==> src/rtl/alu_seq.sv <==
// Sequential ALU with a valid/ready command port and a registered, held result.
// Define ALU_SEQ_MUL_EN to build the iterative shift-add multiplier (codop 8).

// state | meaning
// IDLE  | waiting for a command; in_ready=1
// BUSY  | shift-add multiply in progress (ALU_SEQ_MUL_EN only)
// DONE  | out/flags valid, held until out_ready
module alu_seq #(
    parameter int WIDTH = 16
) (
    input  logic             clk,
    input  logic             rst_n,
    input  logic             in_valid,
    output logic             in_ready,
    input  logic [WIDTH-1:0] a,
    input  logic [WIDTH-1:0] b,
    input  logic [3:0]       codop,
    output logic             out_valid,
    input  logic             out_ready,
    output logic [WIDTH-1:0] out,
    output logic             neg,
    output logic             zero,
    output logic             overflow
);

    localparam int SHW = $clog2(WIDTH);
    localparam int CW  = SHW + 1;

    typedef enum logic [1:0] {
        IDLE = 2'd0,
        DONE = 2'd1
`ifdef ALU_SEQ_MUL_EN
        ,
        BUSY = 2'd2
`endif
    } state_t;

    state_t           state;
    logic [WIDTH-1:0] res_c;
    logic             ovf_c;
    logic [WIDTH:0]   sum_c;
    logic             accept;

`ifdef ALU_SEQ_MUL_EN
    localparam logic [CW-1:0] ITER = CW'(WIDTH);
    logic [2*WIDTH-1:0] mcand;
    logic [2*WIDTH-1:0] acc;
    logic [WIDTH-1:0]   mplier;
    logic [CW-1:0]      cnt;
`endif

    assign in_ready = rst_n && (state == IDLE);
    assign accept   = in_valid && in_ready;

    always_comb begin
        sum_c = {1'b0, a} + {1'b0, b};
        res_c = '0;
        ovf_c = 1'b0;
        case (codop)
            4'd0: begin
                res_c = sum_c[WIDTH-1:0];
                ovf_c = sum_c[WIDTH];
            end
            4'd1: begin
                res_c = b - a;
                ovf_c = (a > b);
            end
            4'd2: res_c = {{(WIDTH-1){1'b0}}, (a > b)};
            4'd3: res_c = a & b;
            4'd4: res_c = a | b;
            4'd5: res_c = a ^ b;
            4'd6: res_c = b << a[SHW-1:0];
            4'd7: res_c = b >> a[SHW-1:0];
            default: begin
                res_c = '0;
                ovf_c = 1'b0;
            end
        endcase
    end

    always_ff @(posedge clk or negedge rst_n) begin
        if (!rst_n) begin
            state     <= IDLE;
            out       <= '0;
            neg       <= 1'b0;
            zero      <= 1'b0;
            overflow  <= 1'b0;
            out_valid <= 1'b0;
`ifdef ALU_SEQ_MUL_EN
            mcand     <= '0;
            acc       <= '0;
            mplier    <= '0;
            cnt       <= '0;
`endif
        end else begin
            case (state)
                IDLE: begin
                    if (accept) begin
`ifdef ALU_SEQ_MUL_EN
                        if (codop == 4'd8) begin
                            state  <= BUSY;
                            mcand  <= {{WIDTH{1'b0}}, a};
                            mplier <= b;
                            acc    <= '0;
                            cnt    <= ITER;
                        end else
`endif
                        begin
                            state     <= DONE;
                            out_valid <= 1'b1;
                            out       <= res_c;
                            neg       <= res_c[WIDTH-1];
                            zero      <= (res_c == '0);
                            overflow  <= ovf_c;
                        end
                    end
                end
`ifdef ALU_SEQ_MUL_EN
                // One multiplier bit per cycle; the terminal-count cycle publishes the product.
                BUSY: begin
                    if (cnt != '0) begin
                        if (mplier[0]) acc <= acc + mcand;
                        mcand  <= mcand << 1;
                        mplier <= mplier >> 1;
                        cnt    <= cnt - CW'(1);
                    end else begin
                        state     <= DONE;
                        out_valid <= 1'b1;
                        out       <= acc[WIDTH-1:0];
                        neg       <= acc[WIDTH-1];
                        zero      <= (acc[WIDTH-1:0] == '0);
                        overflow  <= |acc[2*WIDTH-1:WIDTH];
                    end
                end
`endif
                DONE: begin
                    if (out_ready) begin
                        state     <= IDLE;
                        out_valid <= 1'b0;
                    end
                end
                default: begin
                    state     <= IDLE;
                    out_valid <= 1'b0;
                end
            endcase
        end
    end

endmodule

==> config.mk <==
export PLATFORM = asap7
export DESIGN_NAME = alu_seq
export DESIGN_NICKNAME = d
export VERILOG_FILES = /design/src/rtl/alu_seq.sv
export SDC_FILE = /design/constraint.sdc
export NUM_CORES = 1
export LEC_CHECK = 0
export BUFFER_PORTS_ARGS = -buffer_cell BUFx2_ASAP7_75t_R
export CAP_MARGIN = 20
export CORE_MARGIN = 0.75
export CORE_UTILIZATION = 30
export CORNER = TC
export DETAILED_ROUTE_END_ITERATION = 16
export GPL_TIMING_DRIVEN = 0
export PLACE_DENSITY_LB_ADDON = 0.2
export SYNTH_ARGS = -nofsm -noshare
export SYNTH_HDL_FRONTEND = slang
export SYNTH_SLANG_ARGS = --single-unit
export TNS_END_PERCENT = 5
==> constraint.sdc <==
# times in ps, capacitances in fF
create_clock -name clk -period 530 [get_ports clk]
set_input_delay 0 -clock clk [delete_from_list [all_inputs] [get_ports clk]]
set_output_delay 0 -clock clk [all_outputs]
set_load 5 [all_outputs]
**After elaboration in Yosys (flattened, before gate mapping)**

Index checks and enable logic that the tools add are counted.

- Shift operators: 2
- Eq/ne operators: 10
- Bitwise logic cells: 3
- Reductions and logical operators: 7
- Mux-type cells: 8
- $lt $le $gt $ge: 1
- Add/subtract/negate cells: 2

Operator list:

| kind | count |
|---|---|
| case mux 16 bit (8 select lines) | 1 |
| adder 16 x 16 -> 17 bit | 1 |
| AND 16 bit | 1 |
| == test 4 x 3 -> 1 bit, second input constant | 4 |
| greater-than comparator 16 bit | 1 |
| zero test 16 bit | 1 |
| OR 16 bit | 1 |
| left shift 16 x 4 -> 16 bit | 1 |
| right shift 16 x 4 -> 16 bit | 1 |
| subtractor 16 bit | 1 |
| bitwise XOR 16 bit | 1 |
| == test 4 x 2 -> 1 bit, second input constant | 2 |
| == test 4 x 1 -> 1 bit, second input constant | 1 |
| zero test 4 bit | 1 |
| two-way mux 2 bit | 2 |
| != test 2 bit, second input constant | 2 |
| case mux 1 bit (2 select lines) | 2 |
| case mux 2 bit (2 select lines) | 1 |
| AND reduction 2 bit | 2 |
| == test 2 x 1 -> 1 bit, second input constant | 1 |
| logical AND 1 bit | 2 |
| zero test 2 bit | 1 |
| two-way mux 1 bit | 2 |

- Input port bits: 40
- Flip-flop bits (word level): 22
- Logic and storage cells: 39
- Output and inout port bits: 21

**Longest topological paths before layout**

- Depth in word-level cells: 5
- Mapped depth: 12
- Gate-level depth less buffers: 11

**Worst setup path before layout**

No wires, ideal clock.

- Kind: input to register
- From: input port a[0]
- To: register zero
- Buffers on the path: 2
- Stages: 12
- Required time: 507.1 ps
- Slack: 158.1 ps
- Setup time: 22.9 ps
- Arrival: 349.0 ps
- Cells stage by stage: BUFx4f -> BUFx2 -> AND2x2 -> FAx1 -> MAJx2 -> OA21x2 -> OA211x2 -> OR3x1 -> XOR2x2 -> OA211x2 -> AND5x1 -> AO32x1

- Cells in the longest elaborated chain, start to end: 3
- Elaborated cells on any way between the ends: 10
- Classes of those cells: add/sub: 2; order compare: 1; shift: 2; mux: 1; bitwise: 3; reduce/logical: 1

RTL lines:

| item | line | source |
|---|---|---|
| start: declaration | 15 | `input logic [WIDTH-1:0] a,` |
| subtractor 16 bit, or another cell as far along | 65 | `res_c = b - a;` |
| case mux 16 bit (8 select lines) (*) | 59 | `case (codop)` |
| zero test 16 bit (*) | 113 | `zero <= (res_c == '0);` |
| end signal: assignment | 113 |  |
| end: declaration | 22 | `output logic zero,` |

Every way passes the cells marked *; elsewhere a longest branch is shown, timed or not.
A chain may end at the register's enable or synchronous reset.

**Worst setup path after layout**

Same ends and word-level chain as after synthesis.

==> flow_results.org <==
** Run status
- Status :: finished, final reports clean

** Die
- The initial utilization of the core area, before any placement, comes to 30.3%.
- Die outline area :: 308 um^2
- In this run the vertical extent of the chip is 17.6 um.
- Core Footprint :: 255 um^2
- 61 I/O pins were placed.
- Number of core rows :: 59
- From left edge to right edge, the die measures 17.6 um.

** Flow run
- # Max-Cap Violations :: 0

** GRT
- Maximum number of pins on one net before global-route repair :: 20
- For this run the aggregate overflow at the end of global routing stands at 0.
- Across every metal layer, demand over resource in global routing totals 9.73%.
- The via count of the first global-routing pass was 6251.
- First-pass GRT wire length :: 3680 um

** Detailed routing
- Average detailed-routed wire length per instance :: 2.84 um
- Vias/cell :: 8.14
- The detailed router finished its first iteration with 279 violations.
- After detailed routing, the number of remaining DRC violations is 0.
- Summed over all layers, the routed wires come to 2540 um.
- Vias :: 7263
- Count of TritonRoute iterations in the first routing pass :: 4
- Antenna violation net count after detailed routing :: 0

** Place
- Port buffering added 37 buffers.
- Before CTS, the worst setup slack after placement is 123 ps.
- Summing all placed instances gives a cell area of 84.3 um^2.
- Global placer's final weighted congestion :: 0.630
- Detailed placement finished with a half-perimeter wire length of 2070 um.

** Finish
- At the end of the flow, the number of nets in the layout was 817.
- Fraction of layout cells with a size suffix above 1 :: 46.6%
- Compared with the post-synthesis result, the final layout area differs by 10.1%.
- Antenna cells :: 0
- Summing all non-filler instances in the final layout gives an area of 85.2 um^2.

** Clocking
- TritonCTS created 3 clock buffers.
- The clock drives 19 sinks.
- Maximum root-to-sink buffer count :: 2
- In this run the number of H-tree levels came out at 1.
- After clock tree synthesis, the clock-pin slew on the worst setup and hold paths is 20 ps.
- Root Driver :: BUFx4
- Count of cells resized by post-cts repair :: 0
- CTS tree :: built
- Clk Latency, worst-skew pair :: 52 ps

** Synthesis
- After synthesis, the share of flip-flops with an asynchronous set or reset is 100%.
- Synthesis handed over a netlist of 708 instances.
- Sequential cells were found to cover 9.31% of the synthesized design area.
- Count of yosys warnings during synthesis :: 1
- A synthesized cell averages 0.109 um^2.
- After synthesis the cells add up to 77.4 um^2.
- Count of cell types in the netlist :: 45
- Among all flip-flop cells after synthesis, the most frequent one is DFFASRHQNx1.
- In this run, synthesis produced a sequential element count of 19.

** Timing
- PnR worst setup slack :: 176 ps
- Final setup violating endpoints :: 0
- Between clock sinks in the finished design, the worst skew comes to 2.30 ps.
- Final Hold Fails :: 0
- The max-slew violation total from the final report was 0.
- Of the available clock period, the critical path in the final layout requires 66.7%.
- Fin Hold WS :: 1.64 ps
- For this run, the top clock speed supported by timing is 2.83 GHz.
- At the pin with the least slew margin, the transition time is 83.8 ps.
- Setup repair after global routing left no endpoint under its margin.
- The smallest clock period supported by the final layout is computed as 354 ps.
- Final sum of negative setup slack :: 0 ps
- Measured against its own limit, the worst slew margin works out to 73.8%.

** Setup path
- For the worst flop-to-flop path, the logic depth is 6.
- Slowest CP cell :: BUFx2
- Critical path's most frequent cell :: OA211x2
- Buf/Inv on CP :: 2
- Worst EP required :: 564 ps
- Walking the worst path, the cells encountered are BUFx4f > BUFx2 > AND2x2 > FAx1 > MAJx2 > OA21x2 > OA211x2 > OR3x1 > XOR2x2 > OA211x2 > AND5x1 > AO32x1.
- Of all nets on the critical path, the largest fanout is 10.
- In this run the register-to-register setup slack is 232 ps.
- Capture instance of the worst register-to-register path :: zero$_DFFE_PN0P_
- On the worst path, the slowest cell contributes a delay of 40 ps.
- Counting buffers and inverters, the worst setup path is 12 cells deep.
- CP Class :: input pin to register
- Grouping stages by cell kind, the critical path spends the most delay in compound AO/OA/AOI/OAI gates.
- Type of element launching the critical path :: input pin
- Data arrives at the worst endpoint at 388 ps.
- Critical path endpoint category :: register
- The worst register-to-register path begins at out_valid$_DFFE_PN0P_.

** Pwr
- Leakage dissipation :: 64.3 nW
- Reg power frac :: 18.1%
- The clock network burns 8.6% of the power.
- Power density normalized to cell area :: 3380 mW/mm^2
- Worst ir drop on vdd :: 2.01 mV
- Internal power :: 155 uW
- In this run switching power makes up 46.3% of total power.
- Switching power :: 134 uW
- Per report_power, the combinational group accounts for 73.3% of the total.

** Worst hold path
- The path with the worst hold slack has its endpoint at overflow$_DFFE_PN0P_.
- The worst hold path begins at a[15].
- Along the worst hold path, the cell count comes to 4.
- Hold WC Path Type :: input pin to register
==> what timing repair did <==
action | in CTS | in global routing
hold endpoints to repair | 25 | 0
setup buffers | 0 | 0
hold buffers | 7 | 0
==> how the worst max path moves through the flow <==
stage / from / endpoint / slack [ps]
4_1_cts: a[0] / zero$_DFFE_PN0P_ / 182
5_1_grt: a[0] / zero$_DFFE_PN0P_ / 173
3_5_place_dp: a[0] / zero$_DFFE_PN0P_ / 123
3_3_place_gp: a[0] / zero$_DFFE_PN0P_ / 123
2_1_floorplan: a[0] / zero$_DFFE_PN0P_ / 158
6_report: a[0] / zero$_DFFE_PN0P_ / 176
==> cell families after synthesis <==
logic type               Yosys count  synth area share (%)
AND/OR/NAND/NOR                  218                  25.7
AO/OA/AOI/OAI                    276                  42.5
buffers and inverters            134                  10.7
other                              1                0.0565
XOR/XNOR                          36                  7.48
adder cells (fa/ha/maj)           24                  4.26
flip-flops                        19                  9.31
==> state kept, by name (all words and copies together), names as in the netlist <==
| signal | count |
|---|---|
| out_valid | 1 |
| overflow | 1 |
| out | 16 |
| zero | 1 |
==> per-stage QoR <==
step	util, %	power, mW	cells
floorplan	-	0.225	726
global placement	33.0	0.263	881
detailed placement	33.0	0.263	881
CTS	33.4	0.289	892
global route	33.4	0.299	892
finish	33.4	0.288	892
==> cells in the mapped netlist (19+ instances only) <==
cell          n  share of area (%)
INVx1        67                3.8
OA211x2      63                9.5
BUFx2        53                5.0
AND2x2       37                4.2
OA21x2       42                5.5
NOR2x1       19                2.1
AO21x1       61                6.9
OR3x1        31                3.5
OAI21x1      24                3.6
DFFASRHQNx1  19                9.3
NAND2x1      64                7.2
MAJx2        22                3.7
==> power groups by stage <==
stage | Sequential [mW] | Combinational [mW] | Clock [mW]
floorplan | 0.0530 | 0.172 | 0
global placement | 0.0533 | 0.210 | 0
detailed placement | 0.0534 | 0.209 | 0
CTS | 0.0523 | 0.211 | 0.0257
global route | 0.0526 | 0.220 | 0.0268
finish | 0.0522 | 0.211 | 0.0247
==> placed cells by master (no fill, tap or decap), types with 2 or more instances in the layout <==
cell,count
BUFx2,98
INVx1,67
NAND2x1,64
OA211x2,63
AO21x1,61
OA21x2,42
AND2x2,37
OR3x1,31
OAI21x1,24
MAJx2,22
NOR2x1,19
DFFASRHQNx1,19
TIEHIx1,19
AND3x1,18
XOR2x2,18
AOI21x1,18
OR2x2,17
XNOR2x2,17
AND4x1,13
OA22x2,12
AOI211x1,10
AO221x1,10
BUFx3,9
OR4x1,7
AND5x1,7
AO32x1,7
AO211x2,6
BUFx6f,4
AO22x1,4
OAI22x1,4
AOI22x1,3
OA221x2,3
OA33x2,3
BUFx4,3
OA222x2,2
NOR3x1,2
FAx1,2
==> worst register-to-register path: cells and delay by family, from the launching register on <==
family	cells	stage delay [ps]
and+or+nand+nor	4	154
DFF	1	71
AOI/OAI and AO/OA	2	58
==> layout make-up <==
cell class / instances / area (um^2)
plain buffers: 67 / 5.35
clock buffers: 4 / 0.379
fillers: 1334 / 170
inverters: 67 / 2.93
multi-input cells: 554 / 61.9
flip-flops and latches: 19 / 7.20
well taps: 118 / 3.44
tie cells: 19 / 0.831
repair buffers: 44 / 3.21
==> metal layers <==
metal,global-route usage [%],wire length [um]
M2,23.4,988
M3,20.9,1270
M4,1.09,227
M5,1.41,49
M6,0,0
M7,0,0
Note: power is estimated with default switching activity, not from simulation.
